`src/rtl/pea_token_fetch_pkg.sv`:
```
// Shared definitions for the PEA firing engine: mode encodings, opcodes,
// command token field positions and a ceiling-log2 helper.
package pea_defs;

    typedef enum logic [2:0] {
        MODE_GET_COMMAND = 3'b000,
        MODE_STP         = 3'b001,
        MODE_EVP         = 3'b010,
        MODE_EVB         = 3'b011,
        MODE_RST         = 3'b100,
        MODE_OUTPUT      = 3'b101
    } mode_t;

    localparam logic [7:0] OP_STP = 8'h01;
    localparam logic [7:0] OP_EVP = 8'h02;
    localparam logic [7:0] OP_EVB = 8'h03;
    localparam logic [7:0] OP_RST = 8'h04;

    localparam int OPC_MSB  = 15;
    localparam int OPC_LSB  = 8;
    localparam int ARG1_MSB = 7;
    localparam int ARG1_LSB = 5;
    localparam int ARG2_MSB = 4;
    localparam int ARG2_LSB = 0;

    function automatic int log2(input int value);
        int r;
        r = 0;
        while ((1 << r) < value) r++;
        return r;
    endfunction

endpackage

```
`src/rtl/pea_token_fetch_if.sv`:
```
// FIFO pop ports, coefficient/evaluator strobes and status of the firing engine.
interface pea_token_fetch_if
    import pea_defs::*;
#(
    parameter int word_size   = 16,
    parameter int num_vectors = 8,
    parameter int max_coef    = 16
);
    localparam int aw = log2(num_vectors) + log2(max_coef);

    logic                 invoke;
    logic                 cmd_rd_en;
    logic [word_size-1:0] cmd_data;
    logic                 data_rd_en;
    logic [word_size-1:0] data_in;
    logic [2:0]           mode;
    logic [4:0]           b;
    logic [3:0]           N;
    logic                 coef_wr_en;
    logic [aw-1:0]        coef_wr_addr;
    logic [word_size-1:0] coef_wr_data;
    logic                 x_valid;
    logic [word_size-1:0] x_data;
    logic [4:0]           x_index;
    logic                 clear_all;
    logic                 err_cmd;
    logic                 done;

    modport master (
        input  invoke, cmd_data, data_in,
        output cmd_rd_en, data_rd_en, mode, b, N, coef_wr_en, coef_wr_addr,
               coef_wr_data, x_valid, x_data, x_index, clear_all, err_cmd, done
    );

    modport slave (
        output invoke, cmd_data, data_in,
        input  cmd_rd_en, data_rd_en, mode, b, N, coef_wr_en, coef_wr_addr,
               coef_wr_data, x_valid, x_data, x_index, clear_all, err_cmd, done
    );

endinterface

```
`src/rtl/pea_token_fetch_degree_table.sv`:
```
// Per-vector polynomial degree registers with synchronous clear and one write port.
module pea_degree_table
    import pea_defs::*;
#(
    parameter int num_vectors = 8
) (
    input  logic                         clk,
    input  logic                         rst,
    input  logic                         clear,
    input  logic                         wr_en,
    input  logic [log2(num_vectors)-1:0] wr_addr,
    input  logic [3:0]                   wr_data,
    input  logic [log2(num_vectors)-1:0] rd_addr,
    output logic [3:0]                   rd_data
);

    logic [3:0] deg [num_vectors];

    always_ff @(posedge clk) begin
        if (!rst || clear) begin
            for (int i = 0; i < num_vectors; i++) deg[i] <= '0;
        end else if (wr_en) begin
            deg[wr_addr] <= wr_data;
        end
    end

    assign rd_data = deg[rd_addr];

endmodule

```
`src/rtl/pea_token_fetch.sv`:
```
// PEA firing engine: pops one command, decodes it, pops the data tokens the mode
// consumes and steers them to coefficient storage or the evaluator.
//
// state     | meaning
// S_IDLE    | waiting for invoke
// S_CMD_POP | command FIFO pop
// S_CMD_LATCH | command head valid, decode
// S_FETCH   | back-to-back data pops, writes trail by one cycle
// S_FINISH  | done pulse, degree table update for STP
module pea_token_fetch
    import pea_defs::*;
#(
    parameter int word_size   = 16,
    parameter int buffer_size = 1024,
    parameter int num_vectors = 8,
    parameter int max_coef    = 16
) (
    input  logic               clk,
    input  logic               rst,
    pea_token_fetch_if.master  bus
);

    localparam int cnt_w = log2(buffer_size);
    localparam int vw    = log2(num_vectors);
    localparam int cw    = log2(max_coef);

    typedef enum logic [2:0] {S_IDLE, S_CMD_POP, S_CMD_LATCH, S_FETCH, S_FINISH} state_t;

    state_t               state;
    mode_t                mode_q, op_q, dec_mode;
    logic                 dec_valid;
    logic [cnt_w-1:0]     dec_count, pops_left;
    logic [word_size-1:0] cmd;
    logic [7:0]           opc;
    logic [2:0]           arg1;
    logic [4:0]           arg2;
    logic [vw-1:0]        vec_q, rd_vec;
    logic [4:0]           pop_idx, x_index_q, b_q;
    logic [3:0]           n_q, deg_rd;
    logic [vw+cw-1:0]     wr_addr_q;
    logic                 cmd_rd_en_q, data_rd_en_q, coef_wr_en_q, x_valid_q;
    logic                 clear_all_q, err_cmd_q, done_q, deg_wr_en;

    assign cmd    = bus.cmd_data;
    assign opc    = cmd[OPC_MSB:OPC_LSB];
    assign arg1   = cmd[ARG1_MSB:ARG1_LSB];
    assign arg2   = cmd[ARG2_MSB:ARG2_LSB];
    assign rd_vec = vw'(arg1);

    always_comb begin
        dec_valid = 1'b1;
        dec_mode  = MODE_GET_COMMAND;
        dec_count = '0;
        case (opc)
            OP_STP: begin dec_mode = MODE_STP; dec_count = cnt_w'(arg2[3:0]) + cnt_w'(1); end
            OP_EVP: begin dec_mode = MODE_EVP; dec_count = cnt_w'(1); end
            OP_EVB: begin dec_mode = MODE_EVB; dec_count = cnt_w'(arg2); end
            OP_RST: dec_mode = MODE_RST;
            default: dec_valid = 1'b0;
        endcase
    end

    always_ff @(posedge clk) begin
        if (!rst) begin
            state        <= S_IDLE;
            mode_q       <= MODE_GET_COMMAND;
            op_q         <= MODE_GET_COMMAND;
            vec_q        <= '0;
            pops_left    <= '0;
            pop_idx      <= '0;
            x_index_q    <= '0;
            b_q          <= '0;
            n_q          <= '0;
            wr_addr_q    <= '0;
            cmd_rd_en_q  <= 1'b0;
            data_rd_en_q <= 1'b0;
            coef_wr_en_q <= 1'b0;
            x_valid_q    <= 1'b0;
            clear_all_q  <= 1'b0;
            err_cmd_q    <= 1'b0;
            done_q       <= 1'b0;
        end else begin
            cmd_rd_en_q  <= 1'b0;
            coef_wr_en_q <= 1'b0;
            x_valid_q    <= 1'b0;
            clear_all_q  <= 1'b0;
            err_cmd_q    <= 1'b0;
            done_q       <= 1'b0;
            case (state)
                S_IDLE: begin
                    if (bus.invoke) begin
                        state       <= S_CMD_POP;
                        cmd_rd_en_q <= 1'b1;
                        mode_q      <= MODE_GET_COMMAND;
                    end
                end
                S_CMD_POP: state <= S_CMD_LATCH;
                S_CMD_LATCH: begin
                    if (!dec_valid) begin
                        op_q      <= MODE_GET_COMMAND;
                        err_cmd_q <= 1'b1;
                        done_q    <= 1'b1;
                        state     <= S_FINISH;
                    end else begin
                        mode_q       <= dec_mode;
                        op_q         <= dec_mode;
                        vec_q        <= rd_vec;
                        b_q          <= arg2;
                        pops_left    <= dec_count;
                        data_rd_en_q <= (dec_count != '0);
                        pop_idx      <= '0;
                        clear_all_q  <= (dec_mode == MODE_RST);
                        case (dec_mode)
                            MODE_STP:           n_q <= arg2[3:0];
                            MODE_EVP, MODE_EVB: n_q <= deg_rd;
                            default:            n_q <= '0;
                        endcase
                        state <= S_FETCH;
                    end
                end
                S_FETCH: begin
                    if (data_rd_en_q) begin
                        pops_left    <= pops_left - cnt_w'(1);
                        data_rd_en_q <= (pops_left > cnt_w'(1));
                        pop_idx      <= pop_idx + 5'd1;
                        coef_wr_en_q <= (op_q == MODE_STP);
                        x_valid_q    <= (op_q == MODE_EVP) || (op_q == MODE_EVB);
                        wr_addr_q    <= {vec_q, pop_idx[cw-1:0]};
                        x_index_q    <= pop_idx;
                    end else begin
                        // No pop this cycle: the last write (if any) is landing now.
                        state  <= S_FINISH;
                        done_q <= 1'b1;
                        mode_q <= ((op_q == MODE_EVP) || (op_q == MODE_EVB)) ? MODE_OUTPUT
                                                                             : MODE_GET_COMMAND;
                    end
                end
                S_FINISH: state <= S_IDLE;
                default:  state <= S_IDLE;
            endcase
        end
    end

    assign deg_wr_en = (state == S_FINISH) && (op_q == MODE_STP);

    pea_degree_table #(.num_vectors(num_vectors)) u_degree_table (
        .clk     (clk),
        .rst     (rst),
        .clear   (clear_all_q),
        .wr_en   (deg_wr_en),
        .wr_addr (vec_q),
        .wr_data (n_q),
        .rd_addr (rd_vec),
        .rd_data (deg_rd)
    );

    assign bus.cmd_rd_en    = cmd_rd_en_q;
    assign bus.data_rd_en   = data_rd_en_q;
    assign bus.mode         = mode_q;
    assign bus.b            = b_q;
    assign bus.N            = n_q;
    assign bus.coef_wr_en   = coef_wr_en_q;
    assign bus.coef_wr_addr = wr_addr_q;
    assign bus.coef_wr_data = bus.data_in;
    assign bus.x_valid      = x_valid_q;
    assign bus.x_data       = bus.data_in;
    assign bus.x_index      = x_index_q;
    assign bus.clear_all    = clear_all_q;
    assign bus.err_cmd      = err_cmd_q;
    assign bus.done         = done_q;

endmodule

```
`src/flat_wrapper.sv`:
```
// flat-port wrapper written by rule: the top's interface ports become plain ports
module pea_token_fetch_flat import pea_defs::*;
#(
    parameter int word_size   = 16,
    parameter int buffer_size = 1024,
    parameter int num_vectors = 8,
    parameter int max_coef    = 16
)
  (clk, rst, bus_invoke, bus_cmd_data, bus_data_in, bus_cmd_rd_en, bus_data_rd_en, bus_mode, bus_b, bus_N, bus_coef_wr_en, bus_coef_wr_addr, bus_coef_wr_data, bus_x_valid, bus_x_data, bus_x_index, bus_clear_all, bus_err_cmd, bus_done);
  pea_token_fetch_if #(.word_size(word_size), .num_vectors(num_vectors), .max_coef(max_coef)) bus_i ();
  input  logic clk;
  input  logic rst;
  input wire logic [$bits(bus_i.invoke)-1:0] bus_invoke;
  input wire logic [$bits(bus_i.cmd_data)-1:0] bus_cmd_data;
  input wire logic [$bits(bus_i.data_in)-1:0] bus_data_in;
  output wire logic [$bits(bus_i.cmd_rd_en)-1:0] bus_cmd_rd_en;
  output wire logic [$bits(bus_i.data_rd_en)-1:0] bus_data_rd_en;
  output wire logic [$bits(bus_i.mode)-1:0] bus_mode;
  output wire logic [$bits(bus_i.b)-1:0] bus_b;
  output wire logic [$bits(bus_i.N)-1:0] bus_N;
  output wire logic [$bits(bus_i.coef_wr_en)-1:0] bus_coef_wr_en;
  output wire logic [$bits(bus_i.coef_wr_addr)-1:0] bus_coef_wr_addr;
  output wire logic [$bits(bus_i.coef_wr_data)-1:0] bus_coef_wr_data;
  output wire logic [$bits(bus_i.x_valid)-1:0] bus_x_valid;
  output wire logic [$bits(bus_i.x_data)-1:0] bus_x_data;
  output wire logic [$bits(bus_i.x_index)-1:0] bus_x_index;
  output wire logic [$bits(bus_i.clear_all)-1:0] bus_clear_all;
  output wire logic [$bits(bus_i.err_cmd)-1:0] bus_err_cmd;
  output wire logic [$bits(bus_i.done)-1:0] bus_done;
  assign bus_i.invoke = bus_invoke;
  assign bus_i.cmd_data = bus_cmd_data;
  assign bus_i.data_in = bus_data_in;
  assign bus_cmd_rd_en = bus_i.cmd_rd_en;
  assign bus_data_rd_en = bus_i.data_rd_en;
  assign bus_mode = bus_i.mode;
  assign bus_b = bus_i.b;
  assign bus_N = bus_i.N;
  assign bus_coef_wr_en = bus_i.coef_wr_en;
  assign bus_coef_wr_addr = bus_i.coef_wr_addr;
  assign bus_coef_wr_data = bus_i.coef_wr_data;
  assign bus_x_valid = bus_i.x_valid;
  assign bus_x_data = bus_i.x_data;
  assign bus_x_index = bus_i.x_index;
  assign bus_clear_all = bus_i.clear_all;
  assign bus_err_cmd = bus_i.err_cmd;
  assign bus_done = bus_i.done;
  pea_token_fetch #(.word_size(word_size), .buffer_size(buffer_size), .num_vectors(num_vectors), .max_coef(max_coef)) u_core (.clk(clk), .rst(rst), .bus(bus_i));
endmodule
```
`config.mk`:
```
export PLATFORM = asap7
export DESIGN_NAME = pea_token_fetch_flat
export DESIGN_NICKNAME = d
export VERILOG_FILES = /design/src/rtl/pea_token_fetch_pkg.sv /design/src/rtl/pea_token_fetch_if.sv /design/src/rtl/pea_token_fetch_degree_table.sv /design/src/rtl/pea_token_fetch.sv /design/src/flat_wrapper.sv
export SDC_FILE = /design/constraint.sdc
export NUM_CORES = 1
export LEC_CHECK = 0
export BUFFER_PORTS_ARGS = -buffer_cell BUFx2_ASAP7_75t_R
export CORE_MARGIN = 2
export CORE_UTILIZATION = 55
export CORNER = BC
export CTS_CLUSTER_SIZE = 16
export DETAILED_ROUTE_END_ITERATION = 8
export GPL_ROUTABILITY_DRIVEN = 0
export GPL_TIMING_DRIVEN = 1
export PLACE_DENSITY = 0.81
export SYNTH_ARGS = -nofsm -noshare
export SYNTH_HDL_FRONTEND = slang
export SYNTH_HIERARCHICAL = 1
export SYNTH_MINIMUM_KEEP_SIZE = 0
export SYNTH_SLANG_ARGS = --single-unit
```
`constraint.sdc`:
```
# times in ps, capacitances in fF
create_clock -name clk -period 410 [get_ports clk]
set_input_delay 61.5 -clock clk [delete_from_list [all_inputs] [get_ports clk]]
set_output_delay 61.5 -clock clk [all_outputs]
set_load 3 [all_outputs]
```
==> summary.txt, run 1 <==
STA
  • Relative slew slack: 67.51%
  • Tightest Pin Transition: 104.0 ps
  • Clock skew: 3.746 ps
  • Fmax: 3946 MHz
  • Fin. Hold Viols: 0
  • Final Critical Period: 253.4 ps
  • Final slew viol count: 0
  • Fin crit share: 61.81%
  • Setup TNS: 0 ps
  • Setup violations, final: 0
  • RSZ-0062 raised after global routing: false

Clocking
  • Root Buffer: BUFx4
  • Clock Pin Slew Worst Setup and Hold Paths: 21 ps
  • CTS Buffer Depth: 2
  • Clock Latency Late Sink: 48 ps
  • Clock tree from TritonCTS: done
  • H-tree levels: 3
  • Sink Count: 83
  • CTS Hold Buffers Added: 0
  • CTS resizes: 0
  • Total CTS buffers: 9
  • Setup Buffers After CTS: 0

Power
  • Peak supply drop: 3702 µV
  • Sw Share: 26.60%
  • Int Pwr: 402.4 µW
  • P_sw: 145.9 µW
  • Comb power frac: 9.7%
  • Total power divided by cell area: 8290 nW/µm²
  • Clock power share: 33.8%
  • P_leak: 44.32 nW
  • Seq pwr share: 56.6%

Detailed routing
  • Avg WL per Cell: 2.147 µm
  • DR iter-0 viols: 183
  • DRC violations left: 0
  • Vias: 4588
  • Pre-antenna DRT Iters: 4
  • DRT antenna net count: 0
  • Final wirelength: 1288 µm
  • Vias per cell: 7.647

Min path
  • Hold wc startpoint: bus_invoke
  • Worst hold path type: primary input to flop

Floorplan
  • Full die area: 218.3 µm²
  • Die extent in x: 14.78 µm
  • IO Pins: 98
  • Row Count: 39
  • Core area: 112.6 µm²
  • Die Ht: 14.78 µm
  • Initial core utilization: 56.72%

Worst setup path
  • CP cell instances: INVx1 > AND4x1 > AO21x1 > AO31x2 > AND3x2
  • Largest delay share family, worst path: simple AND/OR/NAND/NOR gates
  • Worst path max stage delay: 65 ps
  • Crit-path max FO: 17
  • Slowest cell on the critical path: AND4x1
  • Critical path launch point type: flop
  • Arrival @ worst endpoint: 294 ps
  • R2R Path Start: u_core/state[1]
  • Worst path buffer plus inverter count: 1
  • Setup crit start: u_core/state[1]
  • WP data required: 450 ps
  • Crit Path Class: flop to flop
  • Crit end category: flop

Logic synthesis
  • Synth Cell Area: 63.86 µm²
  • Post-Syn Instances: 522
  • Post-synth top area cell: DFFHQNx1
  • Ys Warns: 34
  • Mapped Nets: 557
  • Synth area leaders: DFFHQNx1 (38%), OA211x2 (7.5%), AO32x1 (6.8%)
  • Synth unique cells: 33
  • Avg Inst Size Synth: 0.1223 µm²
  • Post-synthesis sequential area ratio: 37.90%
  • Yosys top cell area share: 37.90%
  • Number of synthesized register bits: 83

Placement
  • DP Wirelength: 943.3 µm
  • # port buffers: 49
  • Placed Cells: 584

GRT
  • Vias in the first global route: 4221
  • Largest net degree at the start of global routing: 43
  • First-pass GRT wire length: 2041 µm
  • GRT Overall Usage: 7.120%
  • Grt ovf: 0

Finish
  • Layout area overhead: 3.585%
  • Antenna Cells: 0
  • Share of layout cells above drive strength 1: 33.33%
  • Finished Layout Cells: 600
  • Final #Nets: 552

Run status
  • Status: finished clean

Run
  • Max-cap violation count: 0
placed cells by master (no fill, tap or decap), types with 2 or more instances in the layout:
master / Yosys / final
OA21x2: 17 / 17
AO21x1: 16 / 16
INVx1: 84 / 84
NAND2x1: 31 / 31
AND3x1: 36 / 36
OR4x1: 13 / 13
AO32x1: 37 / 37
BUFx4f: 0 / 2
OA211x2: 41 / 41
AO33x2: 3 / 3
DFFHQNx1: 83 / 83
BUFx4: 0 / 9
AND2x2: 21 / 21
AOI21x1: 5 / 5
OR5x1: 4 / 4
AO31x2: 4 / 4
AND3x4: 2 / 2
OR2x2: 3 / 3
OR3x4: 8 / 8
BUFx2: 57 / 49
XOR2x2: 2 / 2
XNOR2x2: 4 / 4
AND3x2: 2 / 2
OAI21x1: 5 / 5
NOR2x1: 12 / 12
OR3x1: 10 / 10
AND4x1: 5 / 5
AND5x1: 4 / 4
INVx3: 0 / 3
power by group through the flow:
stage	clock (mW)	combinational, mW	sequential (mW)
final	0.185	0.0530	0.310
after global routing	0.195	0.0553	0.310
after CTS	0.187	0.0529	0.310
after detailed placement	0	0.0526	0.322
after global placement	0	0.0520	0.322
after floorplan	0	0.0557	0.321
sequential cells by signal, indices dropped and copies added (netlist names):
signal / flops
u_core/bus.b: 5
u_core/bus.coef_wr_addr: 3
u_core/u_degree_table/deg: 32
u_core/vec_q: 3
u_core/bus.clear_all: 1
u_core/bus.err_cmd: 1
u_core/bus.coef_wr_en: 1
u_core/bus.N: 4
u_core/bus.mode: 3
u_core/bus.x_index: 5
u_core/bus.done: 1
u_core/bus.data_rd_en: 1
u_core/bus.cmd_rd_en: 1
u_core/bus.x_valid: 1
u_core/pop_idx: 5
u_core/state: 3
u_core/pops_left: 10
u_core/op_q: 3
Yosys cell counts:
| cell | number |
|---|---|
| NAND3x1 | 1 |
| INVx1 | 84 |
| AND2x2 | 21 |
| BUFx3 | 3 |
| AO32x1 | 37 |
| AND5x1 | 4 |
| AND3x4 | 2 |
| AO211x2 | 1 |
| BUFx6f | 5 |
| NOR3x1 | 1 |
| OA211x2 | 41 |
| OA21x2 | 17 |
| BUFx2 | 57 |
| OR5x1 | 4 |
| AOI21x1 | 5 |
| INVx2 | 1 |
| DFFHQNx1 | 83 |
| OR2x2 | 3 |
| AND3x2 | 2 |
| AO33x2 | 3 |
| AND3x1 | 36 |
| AO31x2 | 4 |
| NOR2x1 | 12 |
| AND4x1 | 5 |
| AO21x1 | 16 |
| AOI211x1 | 1 |
| OR3x1 | 10 |
| OR3x4 | 8 |
| NAND2x1 | 31 |
| XOR2x2 | 2 |
| OR4x1 | 13 |
| OAI21x1 | 5 |
| XNOR2x2 | 4 |
final timing paths:
kind | end | slack [ps] | cells past startpoint
setup reg to reg | u_core/pops_left[9] | 157 | 5
hold / removal | u_core/bus.cmd_rd_en | 32 | 2
setup / recovery | u_core/pops_left[9] | 157 | 5
hold reg to reg | u_core/u_degree_table/deg[6][2] | 46 | 2
layout make-up:
cell class | count | area [µm²]
Fill cell | 582 | 46.44
Multi-Input combinational cell | 289 | 30.78
Sequential cell | 83 | 24.20
Inverter | 85 | 3.732
Timing Repair Buffer | 49 | 3.572
Tap cell | 78 | 2.274
Clock buffer | 11 | 1.152
Clock inverter | 5 | 0.4374
metal layers:
metal	wire length (µm)	global-route usage, %
M2	442	15.03
M7	0	0.1068
M4	160	3.125
M5	49	2.226
M3	634	14.22
M6	1	0.1132
cell families (layout without fill, tap and decap cells):
kind of cell / count (synthesis) / in the layout / share of synthesized area (%)
AND/OR/NAND/NOR: 153 / 153 / 22.92
XOR/XNOR: 6 / 6 / 1.507
AO/OA/AOI/OAI: 130 / 130 / 23.77
buffers and inverters: 150 / 150 / 13.90
flip-flops: 83 / 83 / 37.90
through the flow:
step	power [mW]	util [%]	setup slack, ps	instance area (µm²)	hold slack (ps)
floorplan	0.3769	-	177.9	63.86	43.82
global placement	0.3743	57.34	153.5	64.56	45.35
detailed placement	0.3751	57.34	148.3	64.56	45.78
CTS	0.5500	58.75	158.9	66.15	31.04
global route	0.5604	58.75	147.4	66.15	29.99
finish	0.5484	58.75	156.6	66.15	32.03
(Power assumes the default switching activity.)
==> inputs of run 2 (changes only) <==
Settings changed: CORE_UTILIZATION 55 to 51, PLACE_DENSITY 0.81 to 0.79.
Clock period 410 ps to 220 ps, I/O delays scaled along.
==> run 2 against run 1 <==
Against the previous run:
- flip-flop and latch count is the same
- clock skew decreased by 0.24 ps
- worst setup slack got worse by 130 ps
- global-route usage decreased by 0.093 points
- sequential share of layout area shrank 0.80 points
- first-iteration DRC count shrank 25%
- largest cell class unchanged
- wire length rose by 1.6%
- register-to-register slack lost 130 ps
- via count grew 3.2%
- critical endpoint is now u_core/u_degree_table/deg[2][0]
==> summary.txt, run 2 (synthesis results as in run 1) <==
Run status
  • Status: finished clean

Detailed routing
  • Pre-antenna DRT Iters: 4
  • DRT antenna net count: 0
  • Avg WL per Cell: 2.120 µm
  • DR iter-0 viols: 138
  • DRC violations left: 0
  • Final wirelength: 1308 µm
  • Vias per cell: 7.671
  • Vias: 4733

Run
  • Max-cap violation count: 0

STA
  • RSZ-0062 raised after global routing: false
  • Clock skew: 3.508 ps
  • Relative slew slack: 80.60%
  • Fmax: 5071 MHz
  • Final worst slack: 22.79 ps
  • Fin. Hold Viols: 0
  • Setup violations, final: 0
  • Final hold slack: 2.852 ps
  • Setup TNS: 0 ps
  • Final slew viol count: 0
  • Tightest Pin Transition: 62.07 ps
  • Fin crit share: 89.64%
  • Final Critical Period: 197.2 ps

Floorplan
  • Row Count: 40
  • IO Pins: 98
  • Initial core utilization: 53.16%
  • Die Ht: 15.19 µm
  • Core area: 120.1 µm²
  • Die extent in x: 15.19 µm
  • Full die area: 230.7 µm²

Clocking
  • Total CTS buffers: 9
  • Clock Latency Late Sink: 49 ps
  • Clock tree from TritonCTS: done
  • CTS Buffer Depth: 2
  • Root Buffer: BUFx4
  • Clock Pin Slew Worst Setup and Hold Paths: 20 ps
  • Setup Buffers After CTS: 0
  • CTS Hold Buffers Added: 0
  • CTS resizes: 0
  • Sink Count: 83
  • H-tree levels: 3

Worst setup path
  • CP cell instances: INVx2 > AND4x1 > INVx1 > OR4x1 > AO32x1
  • R2R Path Start: u_core/state[2]
  • Arrival @ worst endpoint: 243 ps
  • R2R cell count: 5
  • Crit end category: flop
  • Setup crit start: u_core/state[2]
  • Crit-path max FO: 8
  • Crit Path Class: flop to flop
  • Critical path launch point type: flop
  • WP data required: 266 ps
  • Worst path max stage delay: 52 ps
  • Slowest cell on the critical path: DFFHQNx1

Finish
  • Multi-input gate area: 30.78 µm²
  • Share of layout cells above drive strength 1: 35.20%
  • Final Util: 56.30%
  • Layout area overhead: 5.914%
  • Most frequent cells in the layout: INVx1 (84), DFFHQNx1 (83), BUFx2 (49)
  • Antenna Cells: 0
  • Biggest regs: u_core/u_degree_table/deg x32, u_core/pops_left x10
  • Reg with most FFs: u_core/u_degree_table/deg
  • Sequential cell area: 24.20 µm²
  • Design Area, Final: 67.64 µm²
  • Leading cell type in the layout, fill and taps excluded: INVx1
  • Max reg flops: 32
  • Fillcell total: 612
  • Final #Nets: 568

GRT
  • Vias in the first global route: 4274
  • Global routing's busiest layer: M2
  • First-pass GRT wire length: 2104 µm
  • M3 Resource Use GR: 12.40%
  • Largest net degree at the start of global routing: 34
  • GRT M2 Usage: 16.25%
  • GRT Overall Usage: 7.027%
  • Grt M4 use: 1.903%
  • Grt ovf: 0

Power
  • Peak supply drop: 6235 µV
  • P_leak: 46.08 nW
  • Total power divided by cell area: 15230 nW/µm²

Placement
  • DP Wirelength: 971.5 µm
  • Pre-CTS setup slack: 16.09 ps
  • # port buffers: 49
  • Cell Area, Placed: 66.08 µm²

Min path
  • Hold path depth: 2
  • Hold wc startpoint: bus_invoke
  • Worst hold path type: primary input to flop
run 2: cell types whose count changed in the layout (fill, tap and decap cells not counted), sizes merged:
cell,previous run,this run
BUF,60,76
INV,90,89
run 2: worst max-delay path, delay by kind of cell, from the launching register on:
kind	cells	cell delay [ps]
and+or+nand+nor	2	71
DFF	1	52
buffers and inverters	2	43
AOI/OAI and AO/OA	1	27
run 2: metal layers:
layer | up-vias | wire length, µm
M7 | - | 0
M6 | 0 | 0
M5 | 0 | 78
M4 | 85 | 152
M3 | 376 | 585
M2 | 2452 | 491
M1 | 1820 | -
run 2: report_power, final:
group	leakage, nW	switching, mW	internal [mW]
Clock	1.20	0.199	0.149
Sequential	13.7	0.00374	0.574
Combinational	31.2	0.0589	0.0457
Total	46.1	0.262	0.768
run 2: area by class of cell:
cell class / instances / share of cell area, %
clock buffers: 11 / 1.875
clock inverters: 4 / 0.4311
inverters: 85 / 5.518
multi-input cells: 289 / 45.51
flip-flops and latches: 83 / 35.78
well taps: 80 / 3.449
repair buffers: 65 / 7.437
run 2: metrics by stage:
step,total power [mW],std cells
after floorplan,0.7025,522
after global placement,0.7033,602
after detailed placement,0.7043,602
after CTS,1.032,617
after global routing,1.051,617
final,1.030,617
run 2: worst paths after layout:
path	endpoint	slack, ps
max	u_core/u_degree_table/deg[2][0]	23
min	u_core/bus.cmd_rd_en	3
max reg2reg	u_core/u_degree_table/deg[2][0]	23
min reg2reg	u_core/u_degree_table/deg[0][1]	46
==> inputs of run 3 (changes only) <==
Settings changed: ABC_AREA from default to 1, CORE_UTILIZATION 51 to 52.
==> run 3 against run 2 <==
Against the previous run:
- utilization increased by 0.45 points
- critical endpoint is now u_core/pops_left[6]
- sequential share of layout area down 6.0 points
- via count up 5.8%
- cell area grew 20%
- first-iteration DRC count is 30% lower
- die area is 13% higher
- register-to-register slack got worse by 12 ps
- clock skew fell by 0.69 ps
- flip-flop and latch count did not move
==> summary.txt, run 3 <==
Min path
  • Hold wc startpoint: bus_invoke
  • Worst hold path type: primary input to flop
  • Hold path depth: 3
  • Hold Path Sink: u_core/bus.cmd_rd_en

Detailed routing
  • DR iter-0 viols: 96
  • Pre-antenna DRT Iters: 3
  • DRT antenna net count: 0
  • Vias: 5007
  • DRC violations left: 0
  • Avg WL per Cell: 1.904 µm
  • Vias per cell: 6.757
  • Final wirelength: 1411 µm

Finish
  • Most frequent cells in the layout: INVx1 (86), NAND2x1 (84), DFFHQNx1 (83)
  • Biggest regs: u_core/u_degree_table/deg x32, u_core/pops_left x10
  • Leading cell type in the layout, fill and taps excluded: INVx1
  • Antenna Cells: 0
  • Max reg flops: 32
  • Design Area, Final: 81.18 µm²
  • Final #Nets: 683
  • Final Util: 56.75%
  • Share of layout cells above drive strength 1: 29.86%
  • Sequential cell area: 24.20 µm²
  • Reg with most FFs: u_core/u_degree_table/deg
  • Finished Layout Cells: 741
  • Fillcell total: 734
  • Multi-input gate area: 42.01 µm²
  • Layout area overhead: 6.138%

GRT
  • First-pass GRT wire length: 2284 µm
  • Largest net degree at the start of global routing: 32
  • Grt ovf: 0
  • Vias in the first global route: 4765
  • GRT Overall Usage: 6.695%

Placement
  • Placed Cells: 722
  • # port buffers: 49
  • Pre-CTS setup slack: 10.85 ps
  • Cell Area, Placed: 78.82 µm²
  • DP Wirelength: 1124 µm

Clocking
  • Setup Buffers After CTS: 0
  • Total CTS buffers: 9
  • CTS Hold Buffers Added: 3
  • Clock Pin Slew Worst Setup and Hold Paths: 20 ps
  • CTS resizes: 0
  • Clock tree from TritonCTS: done
  • Clock Latency Late Sink: 49 ps
  • CTS Buffer Depth: 2
  • Sink Count: 83
  • Root Buffer: BUFx4
  • H-tree levels: 3

Logic synthesis
  • Ys Warns: 34
  • Synth unique cells: 35
  • Cell with the most instances after synthesis: INVx1
  • Synth top cells by count: INVx1 (86), NAND2x1 (84), DFFHQNx1 (83), OAI21x1 (61)
  • Post-synth ARST share: 0%
  • Synth Cell Area: 76.49 µm²
  • Synth area leaders: DFFHQNx1 (32%), NAND2x1 (9.6%), OAI21x1 (9.3%)
  • Top_reg_cell synth: DFFHQNx1
  • Avg Inst Size Synth: 0.1220 µm²
  • Post-synth top area cell: DFFHQNx1
  • Mapped Nets: 662
  • Number of synthesized register bits: 83
  • Post-synthesis sequential area ratio: 31.64%
  • Post-Syn Instances: 627
  • Yosys top cell area share: 31.64%

STA
  • Clock skew: 2.823 ps
  • Fmax: 4790 MHz
  • Final Critical Period: 208.8 ps
  • Setup TNS: 0 ps
  • Fin. Hold Viols: 0
  • RSZ-0062 raised after global routing: false
  • Relative slew slack: 70.78%
  • Final worst slack: 11.24 ps
  • Fin crit share: 94.89%
  • Setup violations, final: 0
  • Tightest Pin Transition: 93.50 ps
  • Final slew viol count: 0

Floorplan
  • IO Pins: 98
  • Row Count: 44
  • Die extent in x: 16.13 µm
  • Die Ht: 16.13 µm
  • Initial core utilization: 53.47%
  • Full die area: 260.1 µm²
  • Core area: 143.1 µm²

Worst setup path
  • Slowest cell on the critical path: DFFHQNx1
  • Worst reg2reg setup slack: 11 ps
  • Crit-path max FO: 12
  • Arrival @ worst endpoint: 250 ps
  • Crit path top cell by count: INVx1
  • CP cell instances: INVx1 > AND3x1 > BUFx3 > INVx1 > AO21x1 > NOR2x1 > OA21x2
  • R2R Path End: u_core/pops_left[6]
  • WP data required: 262 ps
  • Critical path launch point type: flop
  • R2R Path Start: u_core/state[0]
  • Worst path max stage delay: 52 ps
  • R2R cell count: 7
  • Crit end category: flop
  • Crit Path Class: flop to flop

Run
  • Max-cap violation count: 0

Power
  • Peak supply drop: 4570 µV
  • Total power divided by cell area: 13690 nW/µm²
  • P_leak: 53.70 nW

Run status
  • Status: finished clean
run 3: kinds of logic after synthesis:
family	synth area share [%]
compound gates	24.15
xor+xnor	1.048
buf+inv	13.44
flops	31.64
simple gates	29.72
run 3: area by class of cell:
type                            instances  share of cell area [%]
Tap cell                               88                   3.161
Sequential cell                        83                   29.81
Inverter                               96                   5.532
Timing Repair Buffer                   72                   7.112
Clock buffer                           12                   2.245
Clock inverter                          4                  0.3951
Multi-Input combinational cell        386                   51.74
run 3: metrics by stage:
| step | hold WS, ps | power (mW) |
|---|---|---|
| after floorplan | 33.69 | 0.6934 |
| after global placement | 34.52 | 0.6887 |
| after detailed placement | 34.72 | 0.6900 |
| after CTS | 7.046 | 1.115 |
| after global routing | 5.194 | 1.136 |
| final | 8.992 | 1.111 |
run 3: worst max-delay path: cells and delay by family, from the launching register on:
kind                   cells  cell delay [ps]
flip-flops                 1               52
AO/OA/AOI/OAI              2               42
buffers and inverters      3               71
AND/OR/NAND/NOR            2               33
run 3: worst max-delay path by stage:
stage                     endpoint  cells past startpoint       startpoint  slack [ps]
4_1_cts        u_core/pops_left[6]                      7  u_core/state[0]          13
2_1_floorplan      u_core/bus.N[2]                      7  u_core/state[1]          20
3_3_place_gp   u_core/pops_left[7]                      7  u_core/state[0]          16
6_report       u_core/pops_left[6]                      7  u_core/state[0]          11
3_5_place_dp   u_core/pops_left[6]                      7  u_core/state[0]          11
5_1_grt        u_core/pops_left[6]                      7  u_core/state[0]           4
run 3: layer usage:
layer  global-route usage, %  up-vias  routed length (µm)
M5                     2.626       18                  66
M1                         -     2011                   -
M4                     2.155       75                 105
M6                    0.1417        0                   2
M2                     12.96     2652                 492
M3                     14.49      251                 745
M7                         0        -                   0
run 3: power by group:
part / internal (mW) / switching, mW
clock network: 0.230 / 0.213
registers: 0.568 / 0.00195
logic: 0.0361 / 0.0629
